<file path="config.mk">
export PLATFORM = ihp-sg13g2
export DESIGN_NAME = cnn_frame_sequencer_flat
export DESIGN_NICKNAME = d
export VERILOG_FILES = /design/src/rtl/cnn_frame_sequencer_if.sv /design/src/rtl/cnn_frame_sequencer.sv /design/src/flat_wrapper.sv
export SDC_FILE = /design/constraint.sdc
export NUM_CORES = 1
export LEC_CHECK = 0
export CORE_MARGIN = 20
export CORE_UTILIZATION = 25
export CTS_CLUSTER_SIZE = 7
export DETAILED_ROUTE_END_ITERATION = 7
export DONT_BUFFER_PORTS = 1
export SKIP_LAST_GASP = 1
export SYNTH_ARGS = -nofsm -noshare
export SYNTH_HDL_FRONTEND = slang
export SYNTH_SLANG_ARGS = --single-unit
</file>
<file path="constraint.sdc">
create_clock -name clk -period 2.1 [get_ports clk]
set_clock_uncertainty 0.15 [all_clocks]
set_input_delay 0.315 -clock clk [delete_from_list [all_inputs] [get_ports clk]]
set_output_delay 0.315 -clock clk [all_outputs]
set_load 0.005 [all_outputs]
</file>
<file path="src/rtl/cnn_frame_sequencer_if.sv">
// Bus bundle between the frame sequencer, its frame buffer / host logic and
// the CNN core.
//   master : sequencer view (drives status, frame-buffer reads, CNN pixel stream)
//   slave  : environment view (host control, frame-buffer data, CNN result)
// Signals:
//   start, abort          host control levels
//   busy, done,
//   timeout_err           sequencer status
//   mem_rd_en, mem_addr   frame-buffer read request
//   mem_rd_data           frame-buffer data, valid one cycle after mem_rd_en
//   cnn_in_val,
//   cnn_data_in,
//   cnn_ready             pixel stream to the CNN with backpressure
//   cnn_out_val,
//   cnn_decision          CNN result strobe and class
//   decision, frame_count captured result and completed-frame counter
interface cnn_frame_sequencer_if #(
  parameter int DATA_BITS  = 8,
  parameter int ADDR_BITS  = 10,
  parameter int CLASS_BITS = 4
);
  logic                  start;
  logic                  abort;
  logic                  busy;
  logic                  done;
  logic                  timeout_err;
  logic                  mem_rd_en;
  logic [ADDR_BITS-1:0]  mem_addr;
  logic [DATA_BITS-1:0]  mem_rd_data;
  logic                  cnn_in_val;
  logic [DATA_BITS-1:0]  cnn_data_in;
  logic                  cnn_ready;
  logic                  cnn_out_val;
  logic [CLASS_BITS-1:0] cnn_decision;
  logic [CLASS_BITS-1:0] decision;
  logic [15:0]           frame_count;

  modport master (
    input  start, abort, mem_rd_data, cnn_ready, cnn_out_val, cnn_decision,
    output busy, done, timeout_err, mem_rd_en, mem_addr, cnn_in_val,
           cnn_data_in, decision, frame_count
  );

  modport slave (
    output start, abort, mem_rd_data, cnn_ready, cnn_out_val, cnn_decision,
    input  busy, done, timeout_err, mem_rd_en, mem_addr, cnn_in_val,
           cnn_data_in, decision, frame_count
  );
endinterface

</file>
<file path="src/rtl/cnn_frame_sequencer.sv">
// Sequences one CNN inference per start request: streams a frame from the
// synchronous frame buffer (raster order, address 0 first) into the CNN with
// backpressure, waits for the result strobe with a timeout, captures the
// decision and pulses done.
// Ports:
//   clk  rising-edge clock
//   rst  asynchronous active-high reset
//   bus  cnn_frame_sequencer_if.master (host control/status, frame-buffer
//        read port, CNN pixel stream and result)
module cnn_frame_sequencer #(
  parameter int IMG_PIXELS = 784,
  parameter int DATA_BITS  = 8,
  parameter int ADDR_BITS  = 10,
  parameter int CLASS_BITS = 4,
  parameter int TIMEOUT    = 4096
) (
  input logic                   clk,
  input logic                   rst,
  cnn_frame_sequencer_if.master bus
);

  // One extra bit so the pointer can hold IMG_PIXELS even when it equals 2^ADDR_BITS.
  localparam int CNT_BITS  = ADDR_BITS + 1;
  localparam int WAIT_BITS = (TIMEOUT > 2) ? $clog2(TIMEOUT) : 1;

  localparam logic [CNT_BITS-1:0]  PIX_TOTAL = CNT_BITS'(IMG_PIXELS);
  localparam logic [CNT_BITS-1:0]  PIX_LAST  = CNT_BITS'(IMG_PIXELS - 1);
  localparam logic [WAIT_BITS-1:0] WAIT_LAST = WAIT_BITS'(TIMEOUT - 1);

  typedef enum logic [1:0] {
    S_IDLE,
    S_STREAM,
    S_WAIT_RESULT,
    S_DONE
  } state_t;

  state_t                 state;
  logic [CNT_BITS-1:0]    rd_ptr;
  logic [CNT_BITS-1:0]    sent_cnt;
  logic [WAIT_BITS-1:0]   wait_cnt;
  logic                   timeout_err_q;
  logic [CLASS_BITS-1:0]  decision_q;
  logic [15:0]            frame_count_q;

  // Two-entry pixel FIFO; rd_pend marks the read whose data arrives this cycle.
  logic [DATA_BITS-1:0]   fifo_q [2];
  logic                   head;
  logic [1:0]             occ;
  logic                   rd_pend;

  logic                   pop;
  logic                   issue;
  logic                   flush;
  logic [2:0]             committed;

  always_comb begin
    pop       = (occ != 2'd0) && bus.cnn_ready;
    committed = 3'(occ) + 3'(rd_pend);
    flush     = bus.abort && (state != S_IDLE);
    // A slot freed by this cycle's pop may be re-committed to a new read.
    issue     = (state == S_STREAM) && !bus.abort && (rd_ptr < PIX_TOTAL) &&
                (committed < (3'd2 + 3'(pop)));
  end

  always_ff @(posedge clk or posedge rst) begin
    if (rst) begin
      fifo_q[0] <= '0;
      fifo_q[1] <= '0;
      head      <= 1'b0;
      occ       <= '0;
      rd_pend   <= 1'b0;
    end else if (flush) begin
      head    <= 1'b0;
      occ     <= '0;
      rd_pend <= 1'b0;
    end else begin
      rd_pend <= issue;
      // Write slot is head+occ (mod 2); a push can never meet a full FIFO.
      if (rd_pend) begin
        fifo_q[head ^ occ[0]] <= bus.mem_rd_data;
      end
      if (pop) begin
        head <= ~head;
      end
      occ <= occ + 2'(rd_pend) - 2'(pop);
    end
  end

  always_ff @(posedge clk or posedge rst) begin
    if (rst) begin
      state         <= S_IDLE;
      rd_ptr        <= '0;
      sent_cnt      <= '0;
      wait_cnt      <= '0;
      timeout_err_q <= 1'b0;
      decision_q    <= '0;
      frame_count_q <= '0;
    end else begin
      case (state)
        S_IDLE: begin
          if (bus.start) begin
            state         <= S_STREAM;
            rd_ptr        <= '0;
            sent_cnt      <= '0;
            timeout_err_q <= 1'b0;
          end
        end
        S_STREAM: begin
          if (bus.abort) begin
            state <= S_IDLE;
          end else begin
            if (issue) begin
              rd_ptr <= rd_ptr + 1'b1;
            end
            if (pop) begin
              sent_cnt <= sent_cnt + 1'b1;
              if (sent_cnt == PIX_LAST) begin
                state    <= S_WAIT_RESULT;
                wait_cnt <= '0;
              end
            end
          end
        end
        S_WAIT_RESULT: begin
          if (bus.abort) begin
            state <= S_IDLE;
          end else if (bus.cnn_out_val) begin
            decision_q    <= bus.cnn_decision;
            frame_count_q <= frame_count_q + 16'd1;
            state         <= S_DONE;
          end else if (wait_cnt == WAIT_LAST) begin
            timeout_err_q <= 1'b1;
            state         <= S_DONE;
          end else begin
            wait_cnt <= wait_cnt + 1'b1;
          end
        end
        S_DONE: begin
          state <= S_IDLE;
        end
        default: begin
          state <= S_IDLE;
        end
      endcase
    end
  end

  assign bus.busy        = (state == S_STREAM) || (state == S_WAIT_RESULT);
  assign bus.done        = (state == S_DONE) && !bus.abort;
  assign bus.timeout_err = timeout_err_q;
  assign bus.mem_rd_en   = issue;
  assign bus.mem_addr    = rd_ptr[ADDR_BITS-1:0];
  assign bus.cnn_in_val  = (occ != 2'd0);
  assign bus.cnn_data_in = fifo_q[head];
  assign bus.decision    = decision_q;
  assign bus.frame_count = frame_count_q;

endmodule

</file>
<file path="src/flat_wrapper.sv">
// flat-port wrapper written by rule: the top's interface ports become plain ports
module cnn_frame_sequencer_flat 
#(
  parameter int IMG_PIXELS = 784,
  parameter int DATA_BITS  = 8,
  parameter int ADDR_BITS  = 10,
  parameter int CLASS_BITS = 4,
  parameter int TIMEOUT    = 4096
)
  (clk, rst, bus_start, bus_abort, bus_mem_rd_data, bus_cnn_ready, bus_cnn_out_val, bus_cnn_decision, bus_busy, bus_done, bus_timeout_err, bus_mem_rd_en, bus_mem_addr, bus_cnn_in_val, bus_cnn_data_in, bus_decision, bus_frame_count);
  cnn_frame_sequencer_if #(.DATA_BITS(DATA_BITS), .ADDR_BITS(ADDR_BITS), .CLASS_BITS(CLASS_BITS)) bus_i ();
  input logic clk;
  input logic rst;
  input wire logic [$bits(bus_i.start)-1:0] bus_start;
  input wire logic [$bits(bus_i.abort)-1:0] bus_abort;
  input wire logic [$bits(bus_i.mem_rd_data)-1:0] bus_mem_rd_data;
  input wire logic [$bits(bus_i.cnn_ready)-1:0] bus_cnn_ready;
  input wire logic [$bits(bus_i.cnn_out_val)-1:0] bus_cnn_out_val;
  input wire logic [$bits(bus_i.cnn_decision)-1:0] bus_cnn_decision;
  output wire logic [$bits(bus_i.busy)-1:0] bus_busy;
  output wire logic [$bits(bus_i.done)-1:0] bus_done;
  output wire logic [$bits(bus_i.timeout_err)-1:0] bus_timeout_err;
  output wire logic [$bits(bus_i.mem_rd_en)-1:0] bus_mem_rd_en;
  output wire logic [$bits(bus_i.mem_addr)-1:0] bus_mem_addr;
  output wire logic [$bits(bus_i.cnn_in_val)-1:0] bus_cnn_in_val;
  output wire logic [$bits(bus_i.cnn_data_in)-1:0] bus_cnn_data_in;
  output wire logic [$bits(bus_i.decision)-1:0] bus_decision;
  output wire logic [$bits(bus_i.frame_count)-1:0] bus_frame_count;
  assign bus_i.start = bus_start;
  assign bus_i.abort = bus_abort;
  assign bus_i.mem_rd_data = bus_mem_rd_data;
  assign bus_i.cnn_ready = bus_cnn_ready;
  assign bus_i.cnn_out_val = bus_cnn_out_val;
  assign bus_i.cnn_decision = bus_cnn_decision;
  assign bus_busy = bus_i.busy;
  assign bus_done = bus_i.done;
  assign bus_timeout_err = bus_i.timeout_err;
  assign bus_mem_rd_en = bus_i.mem_rd_en;
  assign bus_mem_addr = bus_i.mem_addr;
  assign bus_cnn_in_val = bus_i.cnn_in_val;
  assign bus_cnn_data_in = bus_i.cnn_data_in;
  assign bus_decision = bus_i.decision;
  assign bus_frame_count = bus_i.frame_count;
  cnn_frame_sequencer #(.IMG_PIXELS(IMG_PIXELS), .DATA_BITS(DATA_BITS), .ADDR_BITS(ADDR_BITS), .CLASS_BITS(CLASS_BITS), .TIMEOUT(TIMEOUT)) u_core (.clk(clk), .rst(rst), .bus(bus_i));
endmodule
</file>
==> results of run 1 <==
==> timing repair <==
action / CTS / global route
endpoints found under the hold margin: 21 / 0
endpoints found under the setup margin: 0 / 0
hold buffers: 13 / 0
gates resized for setup: 0 / 0
==> worst min-delay path by stage <==
stage	end	startpoint	slack, ns	cells past startpoint
floorplan	u_core.rd_ptr[10]	u_core.rd_ptr[10]	0.11	1
global placement	u_core.rd_ptr[10]	u_core.rd_ptr[10]	0.12	1
detailed placement	u_core.rd_ptr[10]	u_core.rd_ptr[10]	0.12	1
CTS	u_core.state[0]	bus_abort	0.003	2
global route	u_core.state[0]	bus_abort	0.03	2
finish	u_core.state[0]	bus_abort	0.01	2
==> sequential cells by signal (all words and copies together) (netlist names), 2 cells and up <==
signal	cells
u_core.state	2
u_core.rd_ptr	11
u_core.sent_cnt	11
u_core.bus.decision	4
u_core.bus.frame_count	16
u_core.wait_cnt	12
u_core.occ	2
u_core.fifo_q	16
==> per-layer routing <==
metal	global-route usage [%]	wire length, um	part of all wire, %	vias to the layer above
Metal1	-	-	-	1396
Metal2	9.77	6440	53	1231
Metal3	6.78	5700	47	26
Metal4	0	111	0.91	0
Metal5	0	0	0	-
==> area by class of cell <==
| type | instances | area, um2 | share of cell area [%] |
|---|---|---|---|
| Clock buffer | 17 | 749 | 9.58 |
| Clock inverter | 3 | 16.3 | 0.209 |
| Inverter | 20 | 109 | 1.39 |
| Multi-Input combinational cell | 252 | 2770 | 35.4 |
| Sequential cell | 77 | 3770 | 48.2 |
| Timing Repair Buffer | 39 | 403 | 5.15 |
==> critical path, stage by stage (launching register included) <==
cell and delay, ns:
dfrbpq_1 0.23, buf_1 0.16, nand2b_1 0.12, nor3_1 0.11
nand4_1 0.22, inv_1 0.23
==> stage by stage <==
stage	hold WS, ns	util (%)	cell area, um2
3_5_place_dp	0.117	25.5	6840
5_1_grt	0.0335	29.1	7820
3_3_place_gp	0.116	25.5	6840
4_1_cts	0.00341	29.1	7820
2_1_floorplan	0.105	-	6840
6_report	0.0122	29.1	7820
==> synthesized netlist by cell type, types with 6 or more instances <==
master	n	area, um2
xnor2_1	15	218
o21ai_1	21	191
nand4_1	10	109
nand3_1	18	163
nor2_1	27	196
dfrbpq_1	77	3770
nor2b_1	6	54.4
a21oi_1	31	281
mux2_1	30	544
buf_1	19	138
inv_1	20	109
and2_1	9	81.6
nand2_1	25	181
xor2_1	14	203
nand2b_1	7	63.5
==> cells by family after synthesis <==
kind of cell              synth area share [%]
muxes                                     7.96
AOI/OAI and AO/OA                         8.54
DFF                                       55.2
and+or+nand+nor                           17.9
buffers and inverters                     4.30
xor gates and xnor gates                  6.16
==> power groups by stage <==
| stage | combinational, mW | clock [mW] | sequential [mW] |
|---|---|---|---|
| 3_5_place_dp | 0.374 | 0 | 2.36 |
| 4_1_cts | 0.393 | 1.66 | 2.34 |
| 3_3_place_gp | 0.373 | 0 | 2.34 |
| 2_1_floorplan | 0.317 | 0 | 2.32 |
| 6_report | 0.383 | 1.63 | 2.34 |
| 5_1_grt | 0.424 | 1.71 | 2.35 |
==> metrics.txt, run 1 <==
max frequency=548 MHz; clock latency at the later pin of the worst-skew pair=0.30 ns; CP endpoint kind=output port; worst r2r dst=u_core.wait_cnt[7]; post-synthesis cell area=6840 um2; register area share after synthesis=55.2%; row count=43; failing checks=max-fanout violations; DP HPWL=9.22 mm; R2R cell count=7; NetSw=0.739 mW; Num CTS Buffers=17; ant diodes=0; Cells after DPL=375; Worst Path Max Fanout=8; Clock Sinks=77; share of cells above drive strength 1=5.64%; Cells after Synth=372; #FFs+latches synth=77; fin worst setup slack=0.275 ns; Tapcells=0; gr usage total=4.06%; slew margin rel.=80.0%; CP arrival=1.36 ns; pin count of the biggest net entering global routing=17; Die W=205 um; Setup WS pre-CTS=0.483 ns; fin crit share=86.9%; switching power share of the total=17.0%; commonest register cell after synthesis=dfrbpq_1; Max Cap Viol=0; Max VDD drop=7.75 mV; clk slew on worst S/H paths=0.03 ns; DRT Wirelength=12.2 mm; Mapped Nets=390; Std-Cell Core Area=26,800 um2; overall power=4.35 mW; initial antenna violation count=0; Unique masters post-synth=32; initial DRC count=97; PwrDens=556 nW/um2; H-tree levels=4; Final ANT Viol Nets=0; Die Area=42,200 um2; nets=425; vias after detailed routing=2,653; TritonCTS clock tree=built; most frequent cells in the layout=dfrbpq_1, a21oi_1, mux2_1; Hold Vio Cnt, Final=0; RSZ-0062 raised after global routing=false; max-fanout violation count=1; fin crit period=1.83 ns; clk buf depth=2; Die Y=205 um; Worst setup endpoint=bus_mem_rd_en; RePlAce Congestion=0.510; Final Max Tran Viols=0; R2R setup slack=0.48 ns; Hold Crit Class=primary input to register; Crit. Startpoint=u_core.state[0]; Gate power share=8.8%; post-synthesis to final-layout area growth=14.4%; Int Pwr=3.61 mW; Yosys warning count=1; DRC=0; Leak=1230 nW; # fillers=1,756; Starting Density=25.5%; R2R Path Start=u_core.state[1]; clock power share=37.4%; Root Buffer=buf_8; Synth Area per Inst=18.4 um2; drt first pass iters=4; status=finished with violations; I/O Buffers=0; Cell Count, Final, Fillers Out=408; Ports=61; Routed wire per std cell=30.0 um; critical path class=register to output port; Worst setup SP type=register; most common cell after layout, fill and taps aside=dfrbpq_1; setup violators final=0; GRT overflow=0; worst slew pin tran=0.501 ns; vias in the first global route=2,769; Crit path required time=1.63 ns; Flop pwr share=53.8%; vias per cell=6.50; Setup TNS=0 ns; post-CTS setup repair buffer count=0; first-pass GRT wire length=18.8 mm
Power figures use the tool's default switching activity.
==> run 2: changes to the inputs <==
CORE_MARGIN = unset   (was 20)
MAX_ROUTING_LAYER = Metal4   (was unset)
TNS_END_PERCENT = 20   (was unset)
==> run 2 against run 1 <==
Non-clock buffer count unchanged. Routed wire length down 0.60%. Total power about the same. Maximum frequency up 2.6%. The flow still finishes with violations (max-fanout violations). Flip-flop and latch count unchanged. Global-route usage up 1.7 points. Combinational power up 3%. Clock-buffer cell count unchanged. Critical path type unchanged. Sequential share of layout area unchanged. Via count down 1.7%. Final area unchanged.
==> metrics.txt, run 2 (synthesis gave the netlist of run 1 again) <==
clock power share=37.3%; Flop pwr share=53.6%; Hold Vio Cnt, Final=0; Std-Cell Core Area=26,800 um2; status=finished with violations; Design Area, Final=7820 um2; DP HPWL=9.12 mm; Hold Crit Class=primary input to register; vias after detailed routing=2,607; switching power share of the total=17.0%; worst slew pin tran=0.547 ns; most common cell after layout, fill and taps aside=dfrbpq_1; Max VDD drop=7.72 mV; fin crit period=1.78 ns; setup violators final=0; CP top delay family=simple AND/OR/NAND/NOR gates; Worst Path Max Fanout=8; placed cell area=6840 um2; H-tree levels=4; CP endpoint kind=output port; clock latency at the later pin of the worst-skew pair=0.29 ns; slew margin rel.=78.2%; fin crit share=84.7%; vias in the first global route=2,665; R2R setup slack=0.52 ns; Largest stage delay, worst path=0.23 ns; RSZ-0062 raised after global routing=false; Critical Path Slowest Stage Cell=inv_1; ant diodes=0; Die Area=40,200 um2; routed wl Metal3=5.46 mm; DRT Wirelength=12.2 mm; Tapcells=0; initial DRC count=116; Crit path required time=1.63 ns; first-pass GRT wire length=18.4 mm; worst path cell trace=buf_1 -> nand2b_1 -> nor3_1 -> nand4_1 -> inv_1; clk buf depth=2; Min-Delay Path Depth=2; Final Max Tran Viols=0; Cells after DPL=375; WHS Endpoint=u_core.state[0]; NetSw=0.737 mW; R2R cell count=6; Final Util=29.1%; gr usage total=5.74%; top sig layer=Metal4; share of cells above drive strength 1=5.64%; multi-input logic area=2770 um2; Routed wire per std cell=29.8 um; max-fanout violation count=1; critical path class=register to output port; # fillers=1,762; Worst setup SP type=register; Int Pwr=3.61 mW; pin count of the biggest net entering global routing=17; drt first pass iters=4; Cell Count, Final, Fillers Out=408; Final ANT Viol Nets=0; hold path start=bus_abort; Die Y=200 um; clk slew on worst S/H paths=0.03 ns; Reg area=3770 um2; Leak=1240 nW; PostCTS Resize Cnt=0; Max Cap Viol=0; Num CTS Buffers=17; TritonCTS clock tree=built; Bufs and invs on worst path=2; RePlAce Congestion=0.599; CP arrival=1.31 ns; PwrDens=556 nW/um2; failing checks=max-fanout violations; max frequency=562 MHz; wire length on Metal2=6.55 mm; DRC=0; I/O Buffers=0; GRT overflow=0; Ports=61; Root Buffer=buf_8; vias per cell=6.39; most frequent cells in the layout=dfrbpq_1, a21oi_1, mux2_1; WHS=0.0302 ns; initial antenna violation count=0; post-synthesis to final-layout area growth=14.4%; row count=43; R2R Path Start=u_core.state[1]; Die W=200 um; nets=425; Starting Density=25.5%; worst r2r dst=u_core.sent_cnt[3]; Gate power share=9.1%; Clock Sinks=77; Setup TNS=0 ns; Metal4 WL=160 um
-- run 2: cell counts in the layout (fill, tap and decap cells not counted) --
No cell type changed its count.
-- run 2: how the worst max path moves through the flow --
| stage | startpoint | end | slack, ns | depth (start not counted) |
|---|---|---|---|---|
| 5_1_grt | u_core.state[1] | bus_mem_rd_en | 0.16 | 5 |
| 6_report | u_core.state[1] | bus_mem_rd_en | 0.32 | 5 |
| 2_1_floorplan | rst | u_core.bus.decision[0] | 0.09 | 1 |
| 3_3_place_gp | u_core.state[1] | u_core.sent_cnt[10] | 0.61 | 6 |
| 3_5_place_dp | u_core.state[1] | u_core.sent_cnt[3] | 0.54 | 6 |
| 4_1_cts | u_core.state[1] | bus_mem_rd_en | 0.31 | 5 |
-- run 2: metal layers --
metal,up-vias,GRT usage [%]
Metal1,1396,-
Metal2,1169,10.1
Metal3,42,6.79
Metal4,0,0.0111
Metal5,-,-
-- run 2: repair_timing --
item	CTS	global route
setup buffers	0	0
hold buffers	13	0
hold endpoints to repair	21	0
-- run 2: stage by stage --
step | power [mW] | setup WS, ns
5_1_grt | 4.50 | 0.160
3_3_place_gp | 2.72 | 0.606
2_1_floorplan | 2.63 | 0.0893
6_report | 4.35 | 0.321
4_1_cts | 4.39 | 0.310
3_5_place_dp | 2.73 | 0.536
-- run 2: cell type report --
| cell class | count | area share (%) |
|---|---|---|
| Timing Repair Buffer | 39 | 5.15 |
| Clock inverter | 3 | 0.209 |
| Inverter | 20 | 1.39 |
| Clock buffer | 17 | 9.58 |
| Multi-Input combinational cell | 252 | 35.4 |
| Sequential cell | 77 | 48.2 |
-- run 2: power groups by stage --
| stage | clock network (mW) | registers (mW) | logic (mW) |
|---|---|---|---|
| finish | 1.62 | 2.33 | 0.396 |
| global route | 1.72 | 2.35 | 0.435 |
| CTS | 1.66 | 2.33 | 0.403 |
| detailed placement | 0 | 2.35 | 0.385 |
| floorplan | 0 | 2.32 | 0.317 |
| global placement | 0 | 2.34 | 0.379 |
-- run 2: worst reg2reg max path: stages, from the launching register on --
cell and delay, ns:
dfrbpq_1 0.20, buf_1 0.15, nor2b_1 0.10, a221oi_1 0.47, nand3_1 0.20, xor2_1 0.14, nor2_1 0.06
==> run 3: changes to the inputs <==
clock period = 1.7 ns   (was 2.1 ns; I/O delays follow)
==> run 3 against run 2 <==
The flow still finishes with violations (max-fanout violations). Critical path type unchanged. Flip-flop and latch count is the same. Largest cell class unchanged. Via count rose by 4.1%. Sequential power is 23% higher. Largest power group unchanged. Highest routed layer unchanged.
==> metrics.txt, run 3 (synthesis gave the netlist of run 1 again) <==
Critical Path Slowest Stage Cell=or4_1; ant diodes=0; max frequency=643 MHz; Worst setup endpoint=bus_mem_rd_en; drt first pass iters=4; R2R setup slack=0.18 ns; max-fanout violation count=1; Die Y=200 um; DRC=0; PwrDens=678 nW/um2; CP arrival=1.15 ns; Final ANT Viol Nets=0; Max VDD drop=9.37 mV; fin crit share=91.5%; Tapcells=0; fin crit period=1.56 ns; TritonCTS clock tree=built; Setup TNS=0 ns; initial DRC count=138; NetSw=0.911 mW; slew margin rel.=86.8%; vias per cell=6.51; I/O Buffers=0; Int Pwr=4.47 mW; clock power share=37.3%; Ports=61; switching power share of the total=16.9%; Num CTS Buffers=17; R2R Path Start=u_core.rd_ptr[4]; H-tree levels=4; status=finished with violations; Starting Density=25.5%; setup violators final=0; Hold Crit Class=primary input to register; RSZ-0062 raised after global routing=false; DRT Wirelength=12.1 mm; Root Buffer=buf_8; worst path cell trace=or4_1 -> nand3_1 -> nand4_1 -> buf_4 -> inv_4 -> buf_2; Crit path required time=1.29 ns; vias in the first global route=2,798; gr usage total=5.84%; post-synthesis to final-layout area growth=16.0%; most frequent cells in the layout=dfrbpq_1, a21oi_1, mux2_1; worst slew pin tran=0.331 ns; most common cell after layout, fill and taps aside=dfrbpq_1; share of cells above drive strength 1=7.43%; Std-Cell Core Area=26,800 um2; Gate power share=9.5%; vias after detailed routing=2,713; Max Cap Viol=0; DP HPWL=9.08 mm; GRT overflow=0; pin count of the biggest net entering global routing=17; Hold Vio Cnt, Final=0; worst r2r dst=u_core.rd_ptr[3]; Clock Sinks=77; Worst Path Max Fanout=8; Worst setup SP type=register; Crit. Startpoint=u_core.rd_ptr[4]; initial antenna violation count=0; clk slew on worst S/H paths=0.03 ns; clk buf depth=2; clock latency at the later pin of the worst-skew pair=0.30 ns; overall power=5.38 mW; nets=434; R2R cell count=8; Leak=1230 nW; row count=43; Final Max Tran Viols=0; Die W=200 um; RePlAce Congestion=0.601; WHS=0.0179 ns; Routed wire per std cell=29.0 um; Flop pwr share=53.2%; critical path class=register to output port; CP endpoint kind=output port; failing checks=max-fanout violations; # fillers=1,738; Die Area=40,200 um2; Largest stage delay, worst path=0.22 ns; first-pass GRT wire length=18.9 mm
## run 3: cell types whose count changed in the layout (fill, tap and decap cells not counted), sizes merged
cell	delta
buf	+8
dlygate4sd3	+1
## run 3: how the worst min path moves through the flow
stage / endpoint / depth (start not counted) / slack, ns / start
3_5_place_dp: u_core.rd_ptr[10] / 1 / 0.12 / u_core.rd_ptr[10]
2_1_floorplan: u_core.rd_ptr[10] / 1 / 0.11 / u_core.rd_ptr[10]
5_1_grt: u_core.sent_cnt[0] / 3 / 0.01 / bus_start
3_3_place_gp: u_core.rd_ptr[10] / 1 / 0.13 / u_core.rd_ptr[10]
6_report: u_core.sent_cnt[0] / 3 / 0.02 / bus_start
4_1_cts: u_core.sent_cnt[0] / 3 / 0.003 / bus_start
## run 3: area by class of cell
cell class / instances / area, um2 / area share (%)
sequential: 77 / 3780 / 47.6
multi-input combinational: 252 / 2770 / 34.9
clock buffer: 17 / 749 / 9.44
timing repair buffer: 48 / 504 / 6.36
inverter: 20 / 116 / 1.46
clock inverter: 3 / 16.3 / 0.206
## run 3: power groups by stage
stage | combinational [mW] | sequential, mW | clock [mW]
finish | 0.511 | 2.86 | 2.01
global route | 0.572 | 2.88 | 2.12
global placement | 0.485 | 2.87 | 0
detailed placement | 0.491 | 2.89 | 0
CTS | 0.525 | 2.86 | 2.05
floorplan | 0.391 | 2.86 | 0
## run 3: stage by stage
stage	instance area (um2)	instances	utilization, %	worst slack [ns]
4_1_cts	7930	417	29.5	0.0348
2_1_floorplan	6840	372	-	0.382
3_5_place_dp	6920	382	25.8	0.0891
5_1_grt	7930	417	29.6	0.0253
6_report	7930	417	29.6	0.144
3_3_place_gp	6920	382	25.8	0.178
## run 3: repair_timing
action	in CTS	in global routing
hold buffers	14	0
resized for setup	1	3
pin swaps	1	0
setup buffers	1	0
endpoints found under the hold margin	22	0
setup endpoints to repair	1	1
## run 3: routing by layer
layer,wire [um],up-vias,GRT usage [%]
Metal4,119,0,0
Metal1,-,1419,-
Metal2,6470,1258,10.2
Metal5,0,-,-
Metal3,5510,36,7.02
## run 3: critical path, delay by kind of cell, from the launching register on
family                 cells  cell delay [ns]
and+or+nand+nor            3             0.40
buffers and inverters      3             0.24
DFF                        1             0.21
